===== src/rtl/snitch_vfpr_wb.sv =====
// -----------------------------------------------------------------------------
// snitch_vfpr_wb
//
// Write-back initiator for the vector FP register file (VFPR). FPU results
// arrive on a valid/ready stream and are buffered in a small input queue. Each
// queued result becomes a TCDM write request toward the VFPR write port. Every
// issued write is tracked until its TCDM response returns. Completion tags are
// then handed out in issue order. A combinational address-hazard check lets the
// operand-read side stall on registers that still have writes pending.
//
// Ports
//   clk_i, rst_i        clock, asynchronous active-high reset
//   wb_addr_i/_data_i   destination byte address and result data
//   wb_tag_i            opaque result tag, returned on completion
//   wb_valid_i/ready_o  input handshake (ready = input queue not full)
//   wr_req_o            TCDM request to the VFPR write port
//   wr_rsp_i            TCDM response from the VFPR write port
//   done_tag_o          tag of the oldest acknowledged write
//   done_valid_o/_i     completion handshake
//   chk_addr_i/en_i     up to three operand addresses to test for hazards
//   chk_hit_o           per-operand hazard flag
//   busy_o              queue or tracker holds at least one entry
// -----------------------------------------------------------------------------
package snitch_vfpr_wb_pkg;

  typedef logic [7:0] tag_t;

  typedef enum logic [3:0] {
    AMONone = 4'h0, AMOSwap = 4'h1, AMOAdd  = 4'h2, AMOAnd  = 4'h3,
    AMOOr   = 4'h4, AMOXor  = 4'h5, AMOMax  = 4'h6, AMOMaxu = 4'h7,
    AMOMin  = 4'h8, AMOMinu = 4'h9, AMOLR   = 4'hA, AMOSC   = 4'hB
  } amo_op_e;

  typedef struct packed {
    logic [31:0] addr;
    logic        write;
    amo_op_e     amo;
    logic [63:0] data;
    logic [7:0]  strb;
    logic        user;
  } tcdm_req_chan_t;

  typedef struct packed {
    tcdm_req_chan_t q;
    logic           q_valid;
  } tcdm_req_t;

  typedef struct packed {
    logic [63:0] data;
  } tcdm_rsp_chan_t;

  typedef struct packed {
    logic           q_ready;
    tcdm_rsp_chan_t p;
    logic           p_valid;
  } tcdm_rsp_t;

endpackage

module snitch_vfpr_wb #(
  parameter int unsigned DataWidth      = 64,
  parameter int unsigned AddrWidth      = 32,
  parameter int unsigned QueueDepth     = 4,
  parameter int unsigned MaxOutstanding = 4,
  parameter type tcdm_req_t = snitch_vfpr_wb_pkg::tcdm_req_t,
  parameter type tcdm_rsp_t = snitch_vfpr_wb_pkg::tcdm_rsp_t,
  parameter type tag_t      = snitch_vfpr_wb_pkg::tag_t
) (
  input  logic                      clk_i,
  input  logic                      rst_i,
  input  logic [AddrWidth-1:0]      wb_addr_i,
  input  logic [DataWidth-1:0]      wb_data_i,
  input  tag_t                      wb_tag_i,
  input  logic                      wb_valid_i,
  output logic                      wb_ready_o,
  output tcdm_req_t                 wr_req_o,
  input  tcdm_rsp_t                 wr_rsp_i,
  output tag_t                      done_tag_o,
  output logic                      done_valid_o,
  input  logic                      done_ready_i,
  input  logic [2:0][AddrWidth-1:0] chk_addr_i,
  input  logic [2:0]                chk_en_i,
  output logic [2:0]                chk_hit_o,
  output logic                      busy_o
);

  localparam int unsigned QPtrW = (QueueDepth > 1) ? $clog2(QueueDepth) : 1;
  localparam int unsigned QCntW = $clog2(QueueDepth + 1);
  localparam int unsigned TPtrW = (MaxOutstanding > 1) ? $clog2(MaxOutstanding) : 1;
  localparam int unsigned TCntW = $clog2(MaxOutstanding + 1);

  // ---------------------------------------------------------------------------
  // Input queue
  // ---------------------------------------------------------------------------
  logic [AddrWidth-1:0]  q_addr_q [QueueDepth];
  logic [DataWidth-1:0]  q_data_q [QueueDepth];
  tag_t                  q_tag_q  [QueueDepth];
  logic [QueueDepth-1:0] q_vld_q, q_vld_d;
  logic [QPtrW-1:0]      q_wptr_q, q_wptr_d, q_rptr_q, q_rptr_d;
  logic [QCntW-1:0]      q_cnt_q, q_cnt_d;
  logic                  q_full, q_empty, q_push, q_pop;

  // ---------------------------------------------------------------------------
  // Outstanding-write tracker
  // ---------------------------------------------------------------------------
  logic [AddrWidth-1:0]      t_addr_q [MaxOutstanding];
  tag_t                      t_tag_q  [MaxOutstanding];
  logic [MaxOutstanding-1:0] t_vld_q, t_vld_d;
  logic [TPtrW-1:0]          t_wptr_q, t_wptr_d, t_rptr_q, t_rptr_d;
  logic [TCntW-1:0]          t_cnt_q, t_cnt_d;
  logic [TCntW-1:0]          acked_cnt_q, acked_cnt_d;
  logic                      t_full, t_empty;

  logic issue_valid, issue_fire, rsp_ok, done_fire;

  assign q_full  = (q_cnt_q == QCntW'(QueueDepth));
  assign q_empty = (q_cnt_q == '0);
  assign t_full  = (t_cnt_q == TCntW'(MaxOutstanding));
  assign t_empty = (t_cnt_q == '0);

  // Ready depends only on current occupancy: a pop in the same cycle does not
  // open a slot for the incoming entry.
  assign wb_ready_o  = !q_full;
  assign q_push      = wb_valid_i && !q_full;

  assign issue_valid = !q_empty && !t_full;
  assign issue_fire  = issue_valid && wr_rsp_i.q_ready;
  assign q_pop       = issue_fire;

  // A response is only legal while some issued write is still unacknowledged.
  // A surplus response is dropped so the counter can never overtake occupancy.
  assign rsp_ok       = wr_rsp_i.p_valid && (acked_cnt_q != t_cnt_q);
  assign done_valid_o = (acked_cnt_q != '0);
  assign done_fire    = done_valid_o && done_ready_i;
  assign done_tag_o   = t_tag_q[t_rptr_q];

  assign busy_o = !q_empty || !t_empty;

  always_comb begin
    wr_req_o         = '0;
    wr_req_o.q_valid = issue_valid;
    wr_req_o.q.addr  = q_addr_q[q_rptr_q];
    wr_req_o.q.data  = q_data_q[q_rptr_q];
    wr_req_o.q.write = 1'b1;
    wr_req_o.q.strb  = '1;
    wr_req_o.q.amo   = snitch_vfpr_wb_pkg::AMONone;
    wr_req_o.q.user  = '0;
  end

  // Next-state for both FIFOs. Valid bits mirror occupancy per slot so the
  // hazard check can scan entries without decoding pointer distances.
  always_comb begin
    q_wptr_d    = q_wptr_q;
    q_rptr_d    = q_rptr_q;
    q_vld_d     = q_vld_q;
    t_wptr_d    = t_wptr_q;
    t_rptr_d    = t_rptr_q;
    t_vld_d     = t_vld_q;
    q_cnt_d     = q_cnt_q + QCntW'(q_push) - QCntW'(q_pop);
    t_cnt_d     = t_cnt_q + TCntW'(issue_fire) - TCntW'(done_fire);
    acked_cnt_d = acked_cnt_q + TCntW'(rsp_ok) - TCntW'(done_fire);

    if (q_push) begin
      q_vld_d[q_wptr_q] = 1'b1;
      q_wptr_d = (q_wptr_q == QPtrW'(QueueDepth - 1)) ? '0 : q_wptr_q + QPtrW'(1);
    end
    if (q_pop) begin
      q_vld_d[q_rptr_q] = 1'b0;
      q_rptr_d = (q_rptr_q == QPtrW'(QueueDepth - 1)) ? '0 : q_rptr_q + QPtrW'(1);
    end
    if (issue_fire) begin
      t_vld_d[t_wptr_q] = 1'b1;
      t_wptr_d = (t_wptr_q == TPtrW'(MaxOutstanding - 1)) ? '0 : t_wptr_q + TPtrW'(1);
    end
    if (done_fire) begin
      t_vld_d[t_rptr_q] = 1'b0;
      t_rptr_d = (t_rptr_q == TPtrW'(MaxOutstanding - 1)) ? '0 : t_rptr_q + TPtrW'(1);
    end
  end

  always_ff @(posedge clk_i or posedge rst_i) begin
    if (rst_i) begin
      q_wptr_q    <= '0;
      q_rptr_q    <= '0;
      q_cnt_q     <= '0;
      q_vld_q     <= '0;
      t_wptr_q    <= '0;
      t_rptr_q    <= '0;
      t_cnt_q     <= '0;
      t_vld_q     <= '0;
      acked_cnt_q <= '0;
    end else begin
      q_wptr_q    <= q_wptr_d;
      q_rptr_q    <= q_rptr_d;
      q_cnt_q     <= q_cnt_d;
      q_vld_q     <= q_vld_d;
      t_wptr_q    <= t_wptr_d;
      t_rptr_q    <= t_rptr_d;
      t_cnt_q     <= t_cnt_d;
      t_vld_q     <= t_vld_d;
      acked_cnt_q <= acked_cnt_d;
    end
  end

  // Payload storage needs no reset: the valid bits gate every use of it.
  always_ff @(posedge clk_i) begin
    if (q_push) begin
      q_addr_q[q_wptr_q] <= wb_addr_i;
      q_data_q[q_wptr_q] <= wb_data_i;
      q_tag_q[q_wptr_q]  <= wb_tag_i;
    end
    if (issue_fire) begin
      t_addr_q[t_wptr_q] <= q_addr_q[q_rptr_q];
      t_tag_q[t_wptr_q]  <= q_tag_q[q_rptr_q];
    end
  end

  // ---------------------------------------------------------------------------
  // Hazard check: full-address compare against every live entry. Tracker
  // entries keep hitting until the done handshake retires them.
  // ---------------------------------------------------------------------------
  for (genvar gi = 0; gi < 3; gi++) begin : g_chk
    logic hit;
    always_comb begin
      hit = 1'b0;
      for (int j = 0; j < int'(QueueDepth); j++) begin
        if (q_vld_q[j] && (q_addr_q[j] == chk_addr_i[gi])) hit = 1'b1;
      end
      for (int j = 0; j < int'(MaxOutstanding); j++) begin
        if (t_vld_q[j] && (t_addr_q[j] == chk_addr_i[gi])) hit = 1'b1;
      end
    end
    assign chk_hit_o[gi] = chk_en_i[gi] && hit;
  end

  // Response payload carries nothing useful for a write.
  logic unused_rsp;
  assign unused_rsp = ^wr_rsp_i.p;

`ifndef SYNTHESIS
  rsp_without_pending_write : assert property (
    @(posedge clk_i) disable iff (rst_i)
    !(wr_rsp_i.p_valid && (acked_cnt_q == t_cnt_q))
  );
`endif

endmodule


===== config.mk =====
export PLATFORM = ihp-sg13g2
export DESIGN_NAME = snitch_vfpr_wb
export DESIGN_NICKNAME = d
export VERILOG_FILES = /design/src/rtl/snitch_vfpr_wb.sv
export SDC_FILE = /design/constraint.sdc
export NUM_CORES = 1
export LEC_CHECK = 0
export BUFFER_PORTS_ARGS = -buffer_cell sg13g2_buf_2
export CORE_MARGIN = 20
export CORE_UTILIZATION = 51
export DETAILED_ROUTE_END_ITERATION = 12
export GPL_TIMING_DRIVEN = 1
export PLACE_DENSITY = 0.72
export SLEW_MARGIN = 5
export SYNTH_ARGS = -nofsm -noshare
export SYNTH_HDL_FRONTEND = slang
export SYNTH_SLANG_ARGS = --single-unit

===== constraint.sdc =====
create_clock -name clk_i -period 2.4 [get_ports clk_i]
set_input_delay 0.12 -clock clk_i [delete_from_list [all_inputs] [get_ports clk_i]]
set_output_delay 0.12 -clock clk_i [all_outputs]
set_load 0.05 [all_outputs]

==> impl_metrics.tcl, run 1 <==
set metrics [dict create \
    drt_iter0_markers 2048 \
    num-nets-final 4032 \
    period_needed_ns 2.24 \
    dieWidth_um 396 \
    drc 0 \
    p_leak_nw 3710 \
    ioPinCount 398 \
    p_per_area_nw_per_um2 716 \
    gp_congestion 0.633 \
    max_freq_ghz 0.446 \
    utilization_pct 59.4 \
    dp_hpwl_um 129000 \
    r2r_end "q_tag_q[2][3]" \
    drive_gt1_share_pct 12.6 \
    worstMarginPinSlew_ns 0.569 \
    cts.sinks 601 \
    metal4WireLength_um 14900 \
    grt_overflow 0 \
    most-common-layout-cells "727 x xor2_1, 601 x dfrbpq_1, 585 x tiehi" \
    drt-pass1-iter-count 5 \
    drv_fanout 1 \
    yosysUniqueCellTypes 34 \
    routed_wl_um 164000 \
    yosys-top-cells-area "dfrbpq_1 46%, xor2_1 16%, mux2_1 16%" \
    synth_top_cell_by_area "dfrbpq_1" \
    cp_slowest_cell "nor3_1" \
    io_buffers 319 \
    min_path_type "input pin to flip-flop" \
    std_cell_rows 93 \
    rsz0062_at_grt "no" \
    clk_pin_slew_ns 0.02 \
    yosys_warnings 1 \
    hold_end "t_wptr_q[1]" \
    detailed_place.area_um2 68100 \
    first_global_vias 24700 \
    metal2_length_um 75800 \
    clk_latency_ns 0.36 \
    antenna_found_initial 1 \
    die-height_um 396 \
    metal3_length_um 71600 \
    violations "fanout limit" \
    cpMostUsedCell "nor4_1" \
    cp-start-kind "flip-flop" \
    clock_path_buffers 3 \
    vias 24300 \
    synthCells 2978 \
    min_period_over_period_pct 93.5 \
    r2r.worst_path.cells 7 \
    ant_nets 0 \
    root_buffer "buf_16" \
    hold-path-cell-count 4 \
    die-area_um2 157000 \
    r2r_setup_slack_ns 0.62 \
    initial_core_util_pct 51.7 \
    cts_tree "done" \
    viasPerCell 6.45 \
    cp.required_ns 2.28 \
    crit_fanout 5 \
    routedWlPerCell_um 43.5 \
    hold_viol_final 0 \
    diodes 0 \
    path_cells "xor2_1 -> nor4_1 -> nand4_1 -> nor3_1 -> nor4_1 -> a21oi_1 -> buf_2" \
    grt_pass1_wl_um 223000 \
    yosysSeqAreaShare_pct 45.6 \
    syn2layout_area_growth_pct 15.0 \
    critPathKind "flip-flop to output port" \
    slew_viol_final 0 \
    ir_drop_mv 10.7 \
    syn-mean-instance-area_um2 21.7 \
    fin_skew_ns 0.0372 \
    synth_top_area_share_pct 45.6 \
    gr-usage-all-layers_pct 13.2 \
    cp.arrival_ns 2.12 \
    ys_seq_elements 601 \
    syn_area_um2 64600 \
    core_area_um2 125000 \
    status "finished with violations" \
    grt_max_degree 17 \
    finalSetupViolations 0 \
    tapCellCount 0 \
    crit_path_max_incr_delay_ns 0.34 \
    numCtsBuffers 93 \
    min_from "wr_rsp_i[65]" \
    final_area_um2 74300 \
    fin_ws_ns 0.156 \
    endpoint_kind "output port" \
    htree_levels 4 \
    slew-limit-headroom_pct 77.3 \
    fin_tns_setup_ns 0 \
    final_common_cell "xor2_1" \
    place_ws_ns 0.536 \
    rr_startpoint "q_cnt_q[0]" \
    max_cap_violations 0 \
    power_mw 53.2 \
]
==> cell type report <==
| cell class | count | area [um^2] |
|---|---|---|
| tie cells | 590 | 4280 |
| fillers | 6171 | 50700 |
| multi-input cells | 1841 | 29900 |
| clock buffers | 98 | 4450 |
| flip-flops and latches | 601 | 29400 |
| inverters | 23 | 125 |
| clock inverters | 1 | 5.44 |
| repair buffers | 609 | 6150 |
==> report_power, final <==
part / total, mW / switching, mW / internal, mW
Combinational: 19.3 / 9.76 / 9.56
Sequential: 24.9 / 4.29 / 20.6
Clock: 8.99 / 3.06 / 5.93
Total: 53.2 / 17.1 / 36.1
==> synth_stat cells <==
library cell	n
xor2_1	727
dfrbpq_1	601
mux2_1	576
buf_1	312
nor4_1	173
buf_2	121
mux4_1	112
xnor2_1	52
nor3_1	50
nand3_1	48
buf_8	45
nand4_1	29
buf_4	23
inv_1	23
nor2b_1	12
a22oi_1	10
buf_16	10
nor2_1	10
nand2_1	8
a21oi_1	7
nand2_2	3
nand3b_1	3
nor2_2	3
o21ai_1	3
or2_1	3
a221oi_1	2
and2_1	2
and3_1	2
nand2b_1	2
nor3_2	2
a21oi_2	1
or4_1	1
tiehi	1
tielo	1
==> layer usage <==
metal,part of all wire [%],global-route usage [%],up-vias
Metal1,-,-,11600
Metal3,44,21.4,1363
Metal2,46,30.6,11200
Metal4,9.1,1.70,134
Metal5,0.90,0.133,-
==> worst max-delay path by stage <==
| stage | depth (start not counted) | slack [ns] | startpoint | end |
|---|---|---|---|---|
| 3_3_place_gp | 8 | 0.46 | chk_addr_i[38] | chk_hit_o[1] |
| 2_1_floorplan | 11 | 1.07 | q_cnt_q[0] | q_data_q[1][14] |
| 5_1_grt | 7 | 0.01 | q_addr_q[2][15] | chk_hit_o[2] |
| 6_report | 7 | 0.16 | q_addr_q[2][19] | chk_hit_o[1] |
| 3_5_place_dp | 8 | 0.54 | chk_addr_i[38] | chk_hit_o[1] |
| 4_1_cts | 7 | 0.13 | q_addr_q[0][29] | chk_hit_o[1] |
==> critical path, delay by kind of cell, from the launching register on <==
family / cells / cell delay (ns)
simple gates: 4 / 0.97
flops: 1 / 0.29
xor+xnor: 1 / 0.22
buf+inv: 1 / 0.17
compound gates: 1 / 0.12
==> flip-flops by register name, summed over array words and instances (netlist names) <==
name	count
t_addr_q	128
q_addr_q	128
q_wptr_q	2
q_vld_q	4
acked_cnt_q	3
q_cnt_q	3
q_tag_q	32
t_cnt_q	3
t_tag_q	32
t_vld_q	4
t_wptr_q	2
t_rptr_q	2
q_data_q	256
q_rptr_q	2
==> logic make-up after synthesis <==
logic type      after synthesis  share of synthesized area [%]
xor+xnor                    779                           17.5
mux                         688                           22.8
flops                       601                           45.6
buf+inv                     534                           8.26
simple gates                351                           5.52
compound gates               23                          0.376
other cells                   2                         0.0225
==> metrics by stage <==
step | hold slack [ns] | cells
6_report | 0.109 | 3763
5_1_grt | 0.0237 | 3763
4_1_cts | 0.0137 | 3762
3_5_place_dp | 0.309 | 3556
3_3_place_gp | 0.301 | 3556
2_1_floorplan | 0.249 | 3566
==> timing repair <==
item,4_1_cts,5_1_grt
endpoints found under the hold margin,419,2
setup buffers,0,0
hold buffers,107,1
endpoints found under the setup margin,0,3
resized for setup,0,3
No activity file was read; power rests on OpenSTA's default activity.
==> run 2: changes to the inputs <==
--- a/config.mk
+++ b/config.mk
@@ -5,12 +5,13 @@
 export SDC_FILE = /design/constraint.sdc
 export NUM_CORES = 1
 export LEC_CHECK = 0
+export ABC_AREA = 1
 export BUFFER_PORTS_ARGS = -buffer_cell sg13g2_buf_2
 export CORE_MARGIN = 20
 export CORE_UTILIZATION = 51
 export DETAILED_ROUTE_END_ITERATION = 12
 export GPL_TIMING_DRIVEN = 1
-export PLACE_DENSITY = 0.72
+export PLACE_DENSITY = 0.71
 export SLEW_MARGIN = 5
 export SYNTH_ARGS = -nofsm -noshare
 export SYNTH_HDL_FRONTEND = slang
==> run 2 against run 1 <==
  * Clock-buffer cell count is the same
  * Critical endpoint is now wr_req_o[45]
  * Sequential power shrank 5%
  * The run still ends with fanout limit unresolved
  * Hold slack lost 0.052 ns
  * Critical path type unchanged
==> impl_metrics.tcl, run 2 <==
set metrics [dict create \
    htree_levels 4 \
    hold_viol_final 0 \
    worst_hold_slack_ns 0.0563 \
    fin_skew_ns 0.0233 \
    synthCells 5251 \
    final_common_cell "nand2_1" \
    placedCellCount 5987 \
    drt_iter0_markers 5124 \
    cp.required_ns 2.28 \
    crit_fanout 7 \
    drc 0 \
    die-height_um 411 \
    routed_wl_um 247000 \
    dp_hpwl_um 191000 \
    cp-start-kind "flip-flop" \
    cp-endpoint "wr_req_o[45]" \
    cp.arrival_ns 2.12 \
    initial_core_util_pct 51.7 \
    most-common-layout-cells "1078 x nand2_1, 1069 x nor2_1, 601 x dfrbpq_1" \
    die-area_um2 169000 \
    p_leak_nw 3910 \
    min_period_over_period_pct 93.5 \
    largest_register_ffs 256 \
    dieWidth_um 411 \
    synth_top_cell_by_area "dfrbpq_1" \
    vias 40700 \
    numCtsBuffers 93 \
    clock_path_buffers 3 \
    grt_overflow 0 \
    worstMarginPinSlew_ns 0.739 \
    largestRegisters "q_data_q x256, q_addr_q x128, t_addr_q x128" \
    grt_max_degree 17 \
    ant_nets 0 \
    max_cap_violations 0 \
    finalSetupViolations 0 \
    r2r_end "t_addr_q[2][6]" \
    drive_gt1_share_pct 8.53 \
    viasPerCell 6.58 \
    core_area_um2 136000 \
    routedWlPerCell_um 39.9 \
    yosysUniqueCellTypes 30 \
    p_per_area_nw_per_um2 635 \
    cts.sinks 601 \
    postCtsSetupRepairBufs 0 \
    ioPinCount 398 \
    syn2layout_area_growth_pct 13.6 \
    yosysSeqAreaShare_pct 41.9 \
    syn-mean-instance-area_um2 13.4 \
    io_buffers 319 \
    r2r.worst_path.cells 9 \
    grt_pass1_wl_um 332000 \
    top_register "q_data_q" \
    clk_pin_slew_ns 0.02 \
    tapCellCount 0 \
    drt-pass1-iter-count 5 \
    ys_seq_elements 601 \
    syn_area_um2 70300 \
    clk_latency_ns 0.36 \
    min_path_type "input pin to flip-flop" \
    synth_commonest_cells "1078 x nand2_1, 1069 x nor2_1, 601 x dfrbpq_1" \
    first_global_vias 37200 \
    diodes 0 \
    cp-startpoint "q_rptr_q[1]" \
    synth-main-ff-cell "dfrbpq_1" \
    yosys_warnings 1 \
    std_cell_rows 97 \
    endpoint_kind "output port" \
    ir_drop_mv 30.9 \
    rr_startpoint "q_rptr_q[0]" \
    synth_top_area_share_pct 41.9 \
    gp_congestion 0.859 \
    violations "fanout limit" \
    root_buffer "buf_16" \
    slew-limit-headroom_pct 70.5 \
    power_mw 50.7 \
    yosys-top-cells-area "dfrbpq_1 42%, nand2_1 11%, nor2_1 11%" \
    num-nets-final 6458 \
    yosysMostFrequentCell "nand2_1" \
    period_needed_ns 2.24 \
    cts_tree "done" \
    antenna_found_initial 1 \
    gr-usage-all-layers_pct 18.3 \
    slew_viol_final 0 \
    fin_tns_setup_ns 0 \
    rsz0062_at_grt "no" \
    status "finished with violations" \
    r2r_setup_slack_ns 0.49 \
    critPathKind "flip-flop to output port" \
    max_freq_ghz 0.446 \
    layout.cells.non_filler 6189 \
    drv_fanout 1 \
]
-- run 2: layer usage --
metal,GRT usage [%],wire [um],vias to the layer above
Metal1,-,-,18400
Metal2,36.5,89100,17900
Metal3,28.3,100000,3430
Metal4,6.75,42300,1045
Metal5,2.64,15400,-
-- run 2: cell type report --
cell class                      count  area (um^2)
Clock buffer                       98         4450
Fill cell                        7601        56100
Inverter                          440         2530
Clock inverter                      1         5.44
Sequential cell                   601        29400
Timing Repair Buffer              783         7290
Tie cell                          590         4280
Multi-Input combinational cell   3676        31800
-- run 2: metrics by stage --
step / area [um^2] / utilization, % / setup WS (ns)
floorplan: 74500 / - / 1.02
global placement: 73700 / 54.2 / 0.546
detailed placement: 73700 / 54.2 / 0.562
CTS: 79600 / 58.6 / 0.171
global route: 79800 / 58.7 / 0.0119
finish: 79800 / 58.7 / 0.156
-- run 2: how the worst min path moves through the flow --
stage / start / depth (start not counted) / slack, ns / to
after floorplan: q_wptr_q[0] / 1 / 0.26 / q_wptr_q[0]
after global placement: q_wptr_q[0] / 1 / 0.27 / q_wptr_q[0]
after detailed placement: q_wptr_q[0] / 1 / 0.27 / q_wptr_q[0]
after CTS: wb_addr_i[17] / 3 / 0.0001 / q_addr_q[0][17]
after global routing: wb_addr_i[18] / 3 / 0.002 / q_addr_q[1][18]
final: wb_data_i[31] / 3 / 0.06 / q_data_q[2][31]
-- run 2: critical path, stage by stage, from the launching register on --
cell and delay (ns):
dfrbpq_1 0.20, inv_1 0.06, nor2_1 0.38, buf_2 0.23, buf_2 0.18, buf_2 0.18, buf_1 0.17, a22oi_1 0.11
nand2_1 0.10, buf_2 0.17
-- run 2: kinds of logic (layout without fill, tap and decap cells) --
kind of cell / count (synthesis) / in the layout / share of synthesized area, %
flip-flops: 601 / 601 / 41.9
AO/OA/AOI/OAI: 1106 / 1106 / 15.1
other: 2 / 590 / 0.0207
multiplexers: 43 / 43 / 1.11
buffers and inverters: 972 / 1322 / 12.8
XOR/XNOR: 243 / 243 / 5.02
AND/OR/NAND/NOR: 2284 / 2284 / 24.0
-- run 2: report_power, final --
part | total, mW | internal (mW) | switching [mW]
registers | 23.7 | 19.9 | 3.82
logic | 17.9 | 5.59 | 12.3
clock network | 9.07 | 5.93 | 3.13
total | 50.7 | 31.4 | 19.3
-- run 2: timing repair --
item,4_1_cts,5_1_grt
gates resized for setup,0,1
hold buffers,91,12
endpoints found under the setup margin,0,4
hold endpoints to repair,322,32
==> run 3: changes to the inputs <==
--- a/config.mk
+++ b/config.mk
@@ -12,6 +12,7 @@
 export DETAILED_ROUTE_END_ITERATION = 12
 export GPL_TIMING_DRIVEN = 1
 export PLACE_DENSITY = 0.71
+export SETUP_SLACK_MARGIN = 0.3
 export SLEW_MARGIN = 5
 export SYNTH_ARGS = -nofsm -noshare
 export SYNTH_HDL_FRONTEND = slang
==> run 3 against run 2 <==
  * The run still ends with fanout limit unresolved
  * Design area up 0.22%
  * Non-clock buffer count up 3
  * Sequential power about the same
  * Flip-flop and latch count unchanged
  * First-iteration DRC count down 0.43%
  * Register-to-register slack better by 0.14 ns
  * Maximum frequency up 9.7%
  * Clock power about the same
  * Critical path depth up 2
  * Critical endpoint is now chk_hit_o[0]
==> impl_metrics.tcl, run 3 (synthesized netlist as in run 2, its figures left out) <==
set metrics [dict create \
    grt_overflow 0 \
    fin_skew_ns 0.0242 \
    htree_levels 4 \
    grt_max_degree 17 \
    max_cap_violations 0 \
    viasPerCell 6.58 \
    initial_core_util_pct 51.7 \
    dieWidth_um 411 \
    drive_gt1_share_pct 9.42 \
    hold_viol_final 0 \
    cp.arrival_ns 1.93 \
    detailed_place.area_um2 73700 \
    min_path_type "input pin to flip-flop" \
    power_switching_mw 19.4 \
    slew_viol_final 0 \
    cts.sinks 601 \
    ant_nets 0 \
    ioPinCount 398 \
    min_from "wb_data_i[31]" \
    rsz0062_at_grt "yes" \
    gp_congestion 0.859 \
    cts_tree "done" \
    cp.required_ns 2.28 \
    worstMarginPinSlew_ns 0.722 \
    metal4WireLength_um 43000 \
    antenna_found_initial 1 \
    finalSetupViolations 0 \
    p_per_area_nw_per_um2 635 \
    grt_pass1_wl_um 332000 \
    internal-power_mw 31.5 \
    pwr-share-clk_pct 17.9 \
    cp-startpoint "q_addr_q[3][26]" \
    clk_pin_slew_ns 0.02 \
    root_buffer "buf_16" \
    core_area_um2 136000 \
    power_frac_comb_pct 35.5 \
    diodes 0 \
    metal3_length_um 100000 \
    p_seq_share_pct 46.7 \
    drv_fanout 1 \
    crit_fanout 7 \
    status "finished with violations" \
    endpoint_kind "output port" \
    place_ws_ns 0.562 \
    ir_drop_mv 41.7 \
    metal2_length_um 88600 \
    tapCellCount 0 \
    p_leak_nw 3900 \
    std_cell_rows 97 \
    max_freq_ghz 0.489 \
    numCtsBuffers 93 \
    drt_iter0_markers 5102 \
    cp-start-kind "flip-flop" \
    fin_tns_setup_ns 0 \
    die-area_um2 169000 \
    swShare_pct 38.1 \
    die-height_um 411 \
    violations "fanout limit" \
    fin_ws_ns 0.355 \
    power_mw 50.8 \
    largestRegisters "q_data_q x256, q_addr_q x128, t_addr_q x128" \
    routedWlPerCell_um 39.9 \
    clock_path_buffers 3 \
    top_register "q_data_q" \
    vias 40800 \
    dp_hpwl_um 191000 \
    period_needed_ns 2.05 \
    drc 0 \
    num-nets-final 6461 \
    slew-limit-headroom_pct 71.2 \
    final_area_um2 80000 \
    routed_wl_um 247000 \
    largest_register_ffs 256 \
    min_period_over_period_pct 85.2 \
    most-common-layout-cells "1064 x nor2_1, 1064 x nand2_1, 588 x dfrbpq_1" \
    drt-pass1-iter-count 7 \
    first_global_vias 37200 \
    syn2layout_area_growth_pct 13.9 \
    clk_latency_ns 0.36 \
    io_buffers 319 \
    gr-usage-all-layers_pct 18.3 \
    critPathKind "flip-flop to output port" \
    rr_startpoint "q_cnt_q[1]" \
]
run 3: power groups by stage:
stage | registers (mW) | clock network (mW) | logic (mW)
finish | 23.7 | 9.07 | 18.0
global placement | 23.5 | 0 | 17.0
detailed placement | 23.5 | 0 | 17.3
global route | 23.9 | 9.45 | 19.3
floorplan | 20.8 | 0 | 14.2
CTS | 23.5 | 9.08 | 17.5
run 3: per-layer routing:
| metal | GRT usage (%) | up-vias | share of wire [%] |
|---|---|---|---|
| Metal2 | 36.5 | 17800 | 36 |
| Metal4 | 6.82 | 1051 | 17 |
| Metal1 | - | 18400 | - |
| Metal5 | 2.60 | - | 6.1 |
| Metal3 | 28.3 | 3504 | 41 |
run 3: worst paths after layout:
kind / depth (start not counted) / endpoint / slack (ns)
max: 11 / chk_hit_o[0] / 0.35
min: 3 / q_data_q[2][31] / 0.05
max reg2reg: 11 / t_addr_q[0][11] / 0.63
min reg2reg: 1 / q_wptr_q[0] / 0.28
max in group asynchronous: 4 / t_vld_q[2] / 1.66
min in group asynchronous: 2 / q_wptr_q[1] / 0.13
run 3: cell type report:
cell class	count	area, um^2
clock buffers	98	4450
tie cells	590	4280
repair buffers	786	7350
inverters	440	2550
multi-input cells	3676	31900
clock inverters	1	5.44
flip-flops and latches	601	29500
fillers	7604	55900
run 3: what timing repair did:
item / in CTS / in global routing
endpoints found under the setup margin: 61 / 60
hold buffers: 91 / 12
setup buffers: 0 / 3
pin swaps: 0 / 3
resized for setup: 17 / 40
hold endpoints to repair: 322 / 32
run 3: critical path, stage by stage (launching register included):
cell      delay, ns
dfrbpq_1       0.30
nor2_1         0.09
nor2_1         0.14
nand2_1        0.07
nor2_1         0.10
nand2_1        0.08
nor2_1         0.08
nand3_1        0.17
nand2_1        0.16
nor2_1         0.11
a21oi_1        0.11
buf_2          0.17
run 3: per-stage QoR:
step	std cells	utilization, %	hold WS (ns)
detailed placement	5987	54.2	0.273
global placement	5987	54.2	0.272
global route	6192	58.9	0.00335
CTS	6177	58.6	0.000135
finish	6192	58.9	0.0529
floorplan	5839	-	0.260
